File: src/rtl/oled_pkg.sv
// -----------------------------------------------------------------------------
// oled_pkg
// Geometry shared by everything that touches the 128x64 1bpp SSD1306
// framebuffer (the SPI writer on one side, the video scanout on the other).
// The framebuffer is page-organised: one byte covers 8 vertical pixels of a
// column, and its address is {page[2:0], column[6:0]}.
// -----------------------------------------------------------------------------
package oled_pkg;

  localparam int OLED_WIDTH  = 128;
  localparam int OLED_HEIGHT = 64;
  localparam int OLED_PAGES  = 8;
  localparam int FB_ADDR_W   = 10;
  localparam int PAGE_W      = 3;
  localparam int COL_W       = 7;
  localparam int ROW_W       = 6;
  localparam int BIT_W       = 3;

  typedef logic [PAGE_W-1:0]    page_t;
  typedef logic [COL_W-1:0]     col_t;
  typedef logic [FB_ADDR_W-1:0] fb_addr_t;

  // Per-pixel side-band that travels with the read address through the pipe.
  typedef struct packed {
    logic             active;
    logic             hs;
    logic             vs;
    logic [BIT_W-1:0] bit_idx;
  } scan_tag_t;

  function automatic fb_addr_t fb_addr(input page_t page, input col_t col);
    return {page, col};
  endfunction

endpackage

File: src/rtl/oled_video_timing.sv
// -----------------------------------------------------------------------------
// oled_video_timing
// Raster counters for the scaled OLED image. Active area comes first in every
// line and frame, blanking follows. Pixel coordinates are tracked with
// sub-pixel counters so no divide/multiply is needed.
// Ports: clk_i, rst_ni (async active-low)
//        active_o       h/v inside the active area
//        hs_o / vs_o    sync strobes (undelayed)
//        frame_start_o  h_cnt == 0 and v_cnt == 0
//        x_pix_o/y_pix_o OLED pixel coordinate of the current clock
// -----------------------------------------------------------------------------
module oled_video_timing
  import oled_pkg::*;
#(
  parameter int SCALE   = 3,
  parameter int H_FRONT = 16,
  parameter int H_SYNC  = 8,
  parameter int H_BACK  = 32,
  parameter int V_FRONT = 4,
  parameter int V_SYNC  = 2,
  parameter int V_BACK  = 10
) (
  input  logic             clk_i,
  input  logic             rst_ni,
  output logic             active_o,
  output logic             hs_o,
  output logic             vs_o,
  output logic             frame_start_o,
  output logic [COL_W-1:0] x_pix_o,
  output logic [ROW_W-1:0] y_pix_o
);

  localparam int H_ACTIVE = OLED_WIDTH * SCALE;
  localparam int V_ACTIVE = OLED_HEIGHT * SCALE;
  localparam int H_TOTAL  = H_ACTIVE + H_FRONT + H_SYNC + H_BACK;
  localparam int V_TOTAL  = V_ACTIVE + V_FRONT + V_SYNC + V_BACK;
  localparam int H_W      = $clog2(H_TOTAL);
  localparam int V_W      = $clog2(V_TOTAL);
  localparam int SUB_W    = (SCALE > 1) ? $clog2(SCALE) : 1;

  localparam logic [H_W-1:0]   H_LAST   = H_W'(H_TOTAL - 1);
  localparam logic [H_W-1:0]   H_ACTEND = H_W'(H_ACTIVE);
  localparam logic [H_W-1:0]   H_HSPOS  = H_W'(H_ACTIVE + H_FRONT);
  localparam logic [V_W-1:0]   V_LAST   = V_W'(V_TOTAL - 1);
  localparam logic [V_W-1:0]   V_ACTEND = V_W'(V_ACTIVE);
  localparam logic [V_W-1:0]   V_VSPOS  = V_W'(V_ACTIVE + V_FRONT);
  localparam logic [SUB_W-1:0] SUB_LAST = SUB_W'(SCALE - 1);

  logic [H_W-1:0]   h_cnt_q, h_cnt_d;
  logic [V_W-1:0]   v_cnt_q, v_cnt_d;
  logic [SUB_W-1:0] x_sub_q, x_sub_d, y_sub_q, y_sub_d;
  logic [COL_W-1:0] x_pix_q, x_pix_d;
  logic [ROW_W-1:0] y_pix_q, y_pix_d;
  logic             h_wrap_s, v_wrap_s, h_act_s, v_act_s;

  assign h_wrap_s = (h_cnt_q == H_LAST);
  assign v_wrap_s = (v_cnt_q == V_LAST);
  assign h_act_s  = (h_cnt_q < H_ACTEND);
  assign v_act_s  = (v_cnt_q < V_ACTEND);

  // Next-state for raster and pixel counters.
  always_comb begin
    h_cnt_d = h_cnt_q;
    v_cnt_d = v_cnt_q;
    x_sub_d = x_sub_q;
    x_pix_d = x_pix_q;
    y_sub_d = y_sub_q;
    y_pix_d = y_pix_q;

    // Horizontal: x only advances inside the active part of the line, so it
    // simply parks during blanking until the line wrap clears it.
    if (h_wrap_s) begin
      h_cnt_d = '0;
      x_sub_d = '0;
      x_pix_d = '0;
    end else begin
      h_cnt_d = h_cnt_q + H_W'(1);
      if (h_act_s) begin
        if (x_sub_q == SUB_LAST) begin
          x_sub_d = '0;
          x_pix_d = x_pix_q + COL_W'(1);
        end else begin
          x_sub_d = x_sub_q + SUB_W'(1);
        end
      end else begin
        x_sub_d = x_sub_q;
      end
    end

    // Vertical: same scheme, stepped once per line wrap.
    if (h_wrap_s) begin
      if (v_wrap_s) begin
        v_cnt_d = '0;
        y_sub_d = '0;
        y_pix_d = '0;
      end else begin
        v_cnt_d = v_cnt_q + V_W'(1);
        if (v_act_s) begin
          if (y_sub_q == SUB_LAST) begin
            y_sub_d = '0;
            y_pix_d = y_pix_q + ROW_W'(1);
          end else begin
            y_sub_d = y_sub_q + SUB_W'(1);
          end
        end else begin
          y_sub_d = y_sub_q;
        end
      end
    end else begin
      v_cnt_d = v_cnt_q;
    end
  end

  // Counter state registers.
  always_ff @(posedge clk_i or negedge rst_ni) begin
    if (!rst_ni) begin
      h_cnt_q <= '0;
      v_cnt_q <= '0;
      x_sub_q <= '0;
      x_pix_q <= '0;
      y_sub_q <= '0;
      y_pix_q <= '0;
    end else begin
      h_cnt_q <= h_cnt_d;
      v_cnt_q <= v_cnt_d;
      x_sub_q <= x_sub_d;
      x_pix_q <= x_pix_d;
      y_sub_q <= y_sub_d;
      y_pix_q <= y_pix_d;
    end
  end

  assign active_o      = h_act_s & v_act_s;
  assign hs_o          = (h_cnt_q == H_HSPOS);
  assign vs_o          = (v_cnt_q == V_VSPOS) && (h_cnt_q == '0);
  assign frame_start_o = (h_cnt_q == '0) && (v_cnt_q == '0);
  assign x_pix_o       = x_pix_q;
  assign y_pix_o       = y_pix_q;

endmodule

File: src/rtl/synch_2.sv
// -----------------------------------------------------------------------------
// synch_2
// Two-flop synchroniser for quasi-static control bits crossing into clk.
// Ports: clk / rst_n (async active-low), in_i (async), out_o (synchronised).
// -----------------------------------------------------------------------------
module synch_2 #(
  parameter int WIDTH = 1
) (
  input  logic             clk,
  input  logic             rst_n,
  input  logic [WIDTH-1:0] in_i,
  output logic [WIDTH-1:0] out_o
);

  logic [WIDTH-1:0] meta_q;
  logic [WIDTH-1:0] sync_q;

  // Two-stage resynchronisation register chain.
  always_ff @(posedge clk or negedge rst_n) begin
    if (!rst_n) begin
      meta_q <= '0;
      sync_q <= '0;
    end else begin
      meta_q <= in_i;
      sync_q <= meta_q;
    end
  end

  assign out_o = sync_q;

endmodule

File: src/rtl/oled_video_scanout.sv
// -----------------------------------------------------------------------------
// oled_video_scanout
// Reads the 128x64 page-organised OLED framebuffer and produces scaled video.
// Pipeline (3 clocks from counter state to outputs, all outputs aligned):
//   S1 read_addr + tag registered, S2 memory returns byte / tag delayed,
//   S3 bit select, inversion and colour mux registered onto the outputs.
// Ports: clk_video, reset_n (async active-low), invert_video (async)
//        read_addr / read_data  framebuffer byte port (1-clock read latency)
//        video_rgb / video_de / video_hs / video_vs  video output
// -----------------------------------------------------------------------------
module oled_video_scanout
  import oled_pkg::*;
#(
  parameter int          SCALE    = 3,
  parameter int          H_FRONT  = 16,
  parameter int          H_SYNC   = 8,
  parameter int          H_BACK   = 32,
  parameter int          V_FRONT  = 4,
  parameter int          V_SYNC   = 2,
  parameter int          V_BACK   = 10,
  parameter logic [23:0] FG_COLOR = 24'hFFFFFF,
  parameter logic [23:0] BG_COLOR = 24'h000000
) (
  input  logic                 clk_video,
  input  logic                 reset_n,
  input  logic                 invert_video,
  output logic [FB_ADDR_W-1:0] read_addr,
  input  logic [7:0]           read_data,
  output logic [23:0]          video_rgb,
  output logic                 video_de,
  output logic                 video_hs,
  output logic                 video_vs
);

  logic             active_s, hs_s, vs_s, frame_start_s, invert_sync_s, pixel_s;
  logic [COL_W-1:0] x_pix_s;
  logic [ROW_W-1:0] y_pix_s;
  fb_addr_t         addr_q, addr_d;
  scan_tag_t        s1_q, s1_d, s2_q;
  logic             invert_frame_q, invert_frame_d;
  logic [23:0]      rgb_q, rgb_d;
  logic             de_q, hs_q, vs_q;

  oled_video_timing #(
    .SCALE  (SCALE),
    .H_FRONT(H_FRONT),
    .H_SYNC (H_SYNC),
    .H_BACK (H_BACK),
    .V_FRONT(V_FRONT),
    .V_SYNC (V_SYNC),
    .V_BACK (V_BACK)
  ) u_timing (
    .clk_i        (clk_video),
    .rst_ni       (reset_n),
    .active_o     (active_s),
    .hs_o         (hs_s),
    .vs_o         (vs_s),
    .frame_start_o(frame_start_s),
    .x_pix_o      (x_pix_s),
    .y_pix_o      (y_pix_s)
  );

  synch_2 #(.WIDTH(1)) u_invert_sync (
    .clk  (clk_video),
    .rst_n(reset_n),
    .in_i (invert_video),
    .out_o(invert_sync_s)
  );

  // SSD1306 bit order: LSB of a page byte is the top row of that page.
  assign pixel_s = read_data[s2_q.bit_idx] ^ invert_frame_q;

  // Next-state for address stage, inversion latch and colour mux.
  always_comb begin
    addr_d         = '0;
    s1_d           = '0;
    invert_frame_d = invert_frame_q;
    rgb_d          = '0;

    if (active_s) begin
      addr_d = fb_addr(page_t'(y_pix_s[5:3]), x_pix_s);
    end else begin
      addr_d = '0;
    end
    s1_d.active  = active_s;
    s1_d.hs      = hs_s;
    s1_d.vs      = vs_s;
    s1_d.bit_idx = y_pix_s[2:0];

    // Inversion only changes at the top-left corner so a frame never tears.
    if (frame_start_s) begin
      invert_frame_d = invert_sync_s;
    end else begin
      invert_frame_d = invert_frame_q;
    end

    if (s2_q.active) begin
      rgb_d = pixel_s ? FG_COLOR : BG_COLOR;
    end else begin
      rgb_d = '0;
    end
  end

  // Pipeline registers S1..S3 and the frame inversion latch.
  always_ff @(posedge clk_video or negedge reset_n) begin
    if (!reset_n) begin
      addr_q         <= '0;
      s1_q           <= '0;
      s2_q           <= '0;
      invert_frame_q <= 1'b0;
      rgb_q          <= '0;
      de_q           <= 1'b0;
      hs_q           <= 1'b0;
      vs_q           <= 1'b0;
    end else begin
      addr_q         <= addr_d;
      s1_q           <= s1_d;
      s2_q           <= s1_q;
      invert_frame_q <= invert_frame_d;
      rgb_q          <= rgb_d;
      de_q           <= s2_q.active;
      hs_q           <= s2_q.hs;
      vs_q           <= s2_q.vs;
    end
  end

  assign read_addr = addr_q;
  assign video_rgb = rgb_q;
  assign video_de  = de_q;
  assign video_hs  = hs_q;
  assign video_vs  = vs_q;

endmodule

File: config.mk
export PLATFORM = asap7
export DESIGN_NAME = oled_video_scanout
export DESIGN_NICKNAME = d
export VERILOG_FILES = /design/src/rtl/oled_pkg.sv /design/src/rtl/oled_video_timing.sv /design/src/rtl/synch_2.sv /design/src/rtl/oled_video_scanout.sv
export SDC_FILE = /design/constraint.sdc
export NUM_CORES = 1
export LEC_CHECK = 0
export BUFFER_PORTS_ARGS = -buffer_cell BUFx4_ASAP7_75t_R
export CAP_MARGIN = 15
export CORE_AREA = 1 1 14.2 14.4
export CORNER = BC
export DETAILED_ROUTE_END_ITERATION = 10
export DIE_AREA = 0 0 15.2 15.4
export MAX_ROUTING_LAYER = M5
export PLACE_DENSITY = 0.39
export SYNTH_ARGS = -nofsm -noshare
export SYNTH_HDL_FRONTEND = slang
export SYNTH_SLANG_ARGS = --single-unit
File: constraint.sdc
# times in ps, capacitances in fF
create_clock -name clk_video -period 220 [get_ports clk_video]
set_input_delay 33 -clock clk_video [delete_from_list [all_inputs] [get_ports clk_video]]
set_output_delay 33 -clock clk_video [all_outputs]
set_load 1 [all_outputs]
==> run_results.csv, run 1 <==
group,metric,value,unit
outcome,status,"finished, violations left",
outcome,violations,"hold timing",
floorplan,die_area,234,um2
clocking,cts_tree,"built",
detailed_routing,drt.antenna.violating_nets,0,
timing,tns,0,ps
critical_path,crit_type,"flip-flop to flip-flop",
timing,hold_violations,3,
yosys,synth_area_leaders,"DFFASRHQNx1 56%, BUFx2 4.8%, INVx1 4.6%",
floorplan,rows,49,
pwr,p_leak,0.0260,uW
placement,dp_hpwl,531,um
clocking,cts_resized,0,
timing,setup_ws,13.8,ps
timing,fin_skew,4.11,ps
pwr,vdd_ir_drop_max,2.72,mV
timing,max-slew-margin-rel,60.4,%
yosys,synth_top_area_share,56.1,%
critical_path,crit_arrival,250,ps
detailed_routing,routed_wl,732,um
yosys,synth_seq_area_share,56.1,%
global_routing,grt_pass1_wl,1.21,mm
floorplan,die_height,15.4,um
run,cap_violations,0,
global_routing,gr-total-overflow,0,
critical_path,end_kind,"flip-flop",
clocking,cts_buffers,9,
detailed_routing,via_per_inst,5.40,
critical_path,critPathLaunchType,"flip-flop",
placement,place_area,52.3,um2
cells_and_area,num_antenna_cells,0,
clocking,clk_path_buf_depth,2,
cells_and_area,drive_above_1_share,29.9,%
timing,rsz0062_at_grt,"no",
detailed_routing,routed-wl-m4,52,um
detailed_routing,avgRoutedWirePerCell,1.48,um
detailed_routing,wl_m3,329,um
critical_path,cp_max_fo,6,
yosys,ys_warn_count,1,
detailed_routing,route.detailed.drc,0,
cells_and_area,layout.nets,401,
timing,finalSetupViolations,0,
yosys,synthCells,280,
critical_path,ff2ff_path_depth,5,
yosys,ys_ff_latch,63,
detailed_routing,top_layer,"M5",
detailed_routing,drt_iter0_markers,44,
yosys,postSynthAreaPerCell,0.152,um2
detailed_routing,m2Wirelength,323,um
min_path,hp-class,"input port to async pin",
global_routing,grt_max_degree,64,
pwr,powerDensity,11400,nW/um2
yosys,synth.largest_area_cell,"DFFASRHQNx1",
clocking,insertion_delay,48,ps
placement,io_buffers,47,
global_routing,grt_pass1_vias,2535,
timing,hold_slack,-0.874,ps
yosys,synth.distinct_cells,26,
timing,fmax,4850,MHz
floorplan,ios,48,
placement,dp_slack,18.7,ps
clocking,cts.clk_slew.worst_paths,19,ps
detailed_routing,vias,2662,
floorplan,start_util,24.5,%
floorplan,coreArea,174,um2
placement,gp_congestion,0.540,
timing,fin_crit,206,ps
cells_and_area,finalInstanceArea,54.2,um2
clocking,cts.htree.levels,3,
timing,period_share,93.7,%
timing,tightest_slew,127,ps
critical_path,required,264,ps
floorplan,die_w,15.2,um
global_routing,grt.total_usage,5.33,%
timing,slew_violations,0,
clocking,cts-root-buf,"BUFx4",
clocking,clock_sinks,63,
pwr,finalPower,618,uW
detailed_routing,drt_first_pass_iters,2,
cells_and_area,area_delta_synth_final,27.4,%
yosys,syn_area,42.6,um2
## logic make-up (layout without fill, tap and decap cells)
family	after synthesis	after routing	share of synthesized area (%)
other	1	63	0.103
AND/OR/NAND/NOR	91	91	20.1
XOR/XNOR	10	10	3.77
flip-flops	63	63	56.1
AO/OA/AOI/OAI	42	42	10.5
buffers and inverters	73	126	9.42
## stage by stage
| step | cells | utilization (%) |
|---|---|---|
| 6_report | 493 | 31.2 |
| 5_1_grt | 493 | 31.2 |
| 4_1_cts | 493 | 31.2 |
| 3_5_place_dp | 475 | 30.1 |
| 3_3_place_gp | 475 | 30.1 |
| 2_1_floorplan | 342 | - |
## cell type report
class | count | area, um2
Clock inverter | 7 | 0.875
Fill cell | 811 | 119
Inverter | 45 | 1.97
Tie cell | 63 | 2.76
Tap cell | 98 | 2.86
Timing Repair Buffer | 65 | 6.34
Clock buffer | 9 | 0.919
Multi-Input combinational cell | 143 | 14.6
Sequential cell | 63 | 23.9
## power by group
part	internal [uW]	leakage [uW]	switching, uW
Combinational	22.6	0.0181	26.9
Sequential	258	0.00662	0.415
Clock	121	0.00120	189
Total	401	0.0260	217
## cell usage after synthesis, drive strengths merged
| master | number |
|---|---|
| AND2 | 11 |
| AND3 | 18 |
| AND4 | 8 |
| AND5 | 4 |
| AO21 | 21 |
| AO211 | 1 |
| AO32 | 1 |
| AOI21 | 2 |
| AOI211 | 2 |
| BUF | 28 |
| DFFASRHQN | 63 |
| INV | 45 |
| NAND2 | 9 |
| NOR2 | 13 |
| NOR3 | 3 |
| OA21 | 5 |
| OA211 | 4 |
| OAI21 | 6 |
| OR2 | 5 |
| OR3 | 11 |
| OR4 | 8 |
| OR5 | 1 |
| TIEHI | 1 |
| XNOR2 | 3 |
| XOR2 | 7 |
## flip-flops by register name (all words and copies together), names as in the netlist, 2 cells and up
signal            flops
read_addr            10
s2_q                  6
u_timing.y_sub_q      2
s1_q                  6
u_timing.y_pix_o      6
u_timing.x_pix_o      7
u_timing.h_cnt_q      9
u_timing.v_cnt_q      8
u_timing.x_sub_q      2
## cells in the final DEF (no fill, tap or decap)
| master | count |
|---|---|
| BUFx2 | 2 |
| TIEHIx1 | 63 |
| INVx4 | 2 |
| OR4x1 | 8 |
| INVx1 | 45 |
| OR5x1 | 1 |
| XOR2x2 | 7 |
| OA211x2 | 4 |
| AOI211x1 | 2 |
| AND4x1 | 8 |
| NOR3x1 | 3 |
| CKINVDCx5p33 | 1 |
| AND3x1 | 18 |
| OR3x1 | 11 |
| XNOR2x2 | 3 |
| OA21x2 | 5 |
| BUFx4 | 56 |
| AO21x1 | 20 |
| AO21x2 | 1 |
| INVx5 | 3 |
| AO211x2 | 1 |
| AOI21x1 | 2 |
| BUFx3 | 16 |
| INVx3 | 1 |
| NAND2x1 | 9 |
| AND2x2 | 11 |
| DFFASRHQNx1 | 63 |
| NOR2x1 | 13 |
| AND5x1 | 4 |
| OR2x2 | 5 |
| AO32x1 | 1 |
| OAI21x1 | 6 |
## per-layer routing
metal  vias up  track usage (%)
M1        1056                -
M2        1486             9.37
M3          92             7.24
M4          28             1.66
M5           0             2.09
M6           0                -
M7           -                -
## path summary, 6_finish.rpt
check | start | endpoint | slack, ps
worst max-delay path | u_timing.h_cnt_q[2] | u_timing.v_cnt_q[7] | 14
worst min-delay path | reset_n | read_addr[4] | -0.9
worst max register to register | u_timing.h_cnt_q[2] | u_timing.v_cnt_q[7] | 14
worst min register to register | s2_q[3] | video_vs | 29
max in group asynchronous | reset_n | s1_q[2] | 184
min in group clk_video | invert_video | u_invert_sync.meta_q | 11
## what timing repair did
action / CTS / global route
setup buffers: 0 / 0
hold endpoints to repair: 1 / 0
setup endpoints to repair: 0 / 0
hold buffers: 2 / 0
## critical path, cell delays in order (launching register included)
cell,delay (ps)
DFFASRHQNx1,47
OR3x1,35
OR3x1,34
OR5x1,39
OA211x2,28
AO21x2,18
(Power assumes the default switching activity.)
==> run 2: changes to the inputs <==
CTS_CLUSTER_SIZE = 12   (was unset)
HOLD_SLACK_MARGIN = 8.0   (was unset)
==> run 2 against run 1 <==
The flow now finishes without violations. Flip-flop and latch count stayed put. Register-to-register slack hardly changed. Total power hardly changed. Global-route usage hardly changed. Maximum frequency hardly changed. Count of clock-buffer cells in the layout stayed put. Sequential power hardly changed. Largest power group unchanged. Clock power hardly changed. Wire length is 0.27% higher. Clock skew hardly changed. Cell area is 0.13% higher.
==> run_results.csv, run 2 (synthesized netlist as in run 1, its figures left out) <==
group,metric,value,unit
cells_and_area,largest_reg_flops,10,
pwr,p_sw_share,35.0,%
detailed_routing,route.detailed.drc,0,
pwr,pwr-share-clk,50.1,%
clocking,clock_sinks,63,
floorplan,rows,49,
global_routing,grt_max_degree,64,
floorplan,ios,48,
cells_and_area,most-common-layout-cells,"63 x DFFASRHQNx1, 63 x TIEHIx1, 56 x BUFx4, 45 x INVx1, 20 x AO21x1",
timing,tns,0,ps
clocking,cts_setup_buffers,0,
pwr,p_leak,0.0260,uW
timing,hold_slack,10.7,ps
min_path,hp-class,"input port to async pin",
detailed_routing,drt_first_pass_iters,2,
global_routing,grt_pass1_vias,2544,
cells_and_area,layout.nets,402,
critical_path,crit_arrival,250,ps
critical_path,cp_cell_sequence,"OR3x1 > OR3x1 > OR5x1 > OA211x2 > AO21x2",
pwr,p_int,402,uW
pwr,p_sw,216,uW
timing,fin_skew,4.07,ps
detailed_routing,drt_iter0_markers,48,
floorplan,die_height,15.4,um
critical_path,end_kind,"flip-flop",
timing,fin_crit,206,ps
global_routing,grt_pass1_wl,1.21,mm
global_routing,grt.total_usage,5.33,%
timing,rsz0062_at_grt,"no",
cells_and_area,area_delta_synth_final,27.6,%
clocking,hold_buffers,3,
critical_path,required,264,ps
cells_and_area,drive_above_1_share,30.1,%
outcome,status,"finished clean",
critical_path,crit_type,"flip-flop to flip-flop",
critical_path,cp_max_fo,6,
floorplan,die_area,234,um2
clocking,cts_tree,"built",
placement,gp_congestion,0.540,
placement,dp_hpwl,531,um
timing,finalSetupViolations,0,
critical_path,critPathLaunchType,"flip-flop",
floorplan,die_w,15.2,um
detailed_routing,avgRoutedWirePerCell,1.49,um
floorplan,coreArea,174,um2
floorplan,start_util,24.5,%
timing,max-slew-margin-rel,60.4,%
run,cap_violations,0,
cells_and_area,final_util,31.3,%
cells_and_area,num_antenna_cells,0,
timing,hold_violations,0,
pwr,p_comb_share,8.1,%
timing,period_share,93.6,%
clocking,cts_resized,0,
clocking,cts_buffers,9,
pwr,vdd_ir_drop_max,2.72,mV
placement,io_buffers,47,
pwr,powerDensity,11400,nW/um2
critical_path,startpoint,"u_timing.h_cnt_q[2]",
critical_path,cp_slowest_cell,"DFFASRHQNx1",
global_routing,gr-total-overflow,0,
timing,tightest_slew,127,ps
critical_path,cpMostUsedCell,"OR3x1",
clocking,clk_path_buf_depth,2,
clocking,cts.clk_slew.worst_paths,19,ps
clocking,cts.htree.levels,3,
clocking,cts-root-buf,"BUFx4",
detailed_routing,via_per_inst,5.38,
critical_path,max_stage_delay,47,ps
pwr,seq_power_share,41.8,%
timing,fmax,4850,MHz
timing,slew_violations,0,
critical_path,rr_startpoint,"u_timing.h_cnt_q[2]",
detailed_routing,routed_wl,734,um
detailed_routing,vias,2658,
detailed_routing,drt.antenna.violating_nets,0,
clocking,insertion_delay,48,ps
==> run 2: cell types whose count changed in the layout (fill, tap and decap cells not counted), sizes merged <==
cell  previous run  this run
BUF             74        75
==> run 2: metrics by stage <==
stage | total power (uW) | setup WS (ps) | area [um2] | std cells
after global routing | 647 | 5.80 | 54.3 | 494
after CTS | 630 | 14.7 | 54.3 | 494
final | 618 | 14.0 | 54.3 | 494
after detailed placement | 316 | 18.7 | 52.3 | 475
after global placement | 316 | 20.3 | 52.3 | 475
after floorplan | 292 | 14.2 | 45.3 | 342
==> run 2: final cells by class <==
cell class | count | area, um2
Clock inverter | 7 | 0.875
Tie cell | 63 | 2.76
Timing Repair Buffer | 66 | 6.42
Fill cell | 812 | 119
Multi-Input combinational cell | 143 | 14.6
Sequential cell | 63 | 23.9
Tap cell | 98 | 2.86
Clock buffer | 9 | 0.919
Inverter | 45 | 1.97
==> run 2: worst max-delay path: cells and delay by family, from the launching register on <==
| kind | cells | cell delay (ps) |
|---|---|---|
| simple gates | 3 | 108 |
| flops | 1 | 47 |
| compound gates | 2 | 46 |
==> run 2: path summary, 6_finish.rpt <==
path	to	slack (ps)	cells past startpoint
max	u_timing.v_cnt_q[7]	14	5
min	read_addr[4]	11	2
max reg2reg	u_timing.v_cnt_q[7]	14	5
min reg2reg	video_vs	29	1
max in group asynchronous	s1_q[2]	172	2
min in group clk_video	u_invert_sync.meta_q	11	3
==> run 2: per-layer routing <==
metal  wire, um  track usage [%]
M7            0                -
M5           28             2.11
M6            0                -
M4           53             1.65
M3          331             7.22
M2          322             9.36
==> run 2: power by group through the flow <==
stage | combinational (uW) | clock (uW) | sequential, uW
floorplan | 25.9 | 0 | 266
global placement | 49.3 | 0 | 266
detailed placement | 49.5 | 0 | 266
CTS | 50.6 | 321 | 258
global route | 53.7 | 336 | 258
finish | 49.9 | 310 | 258
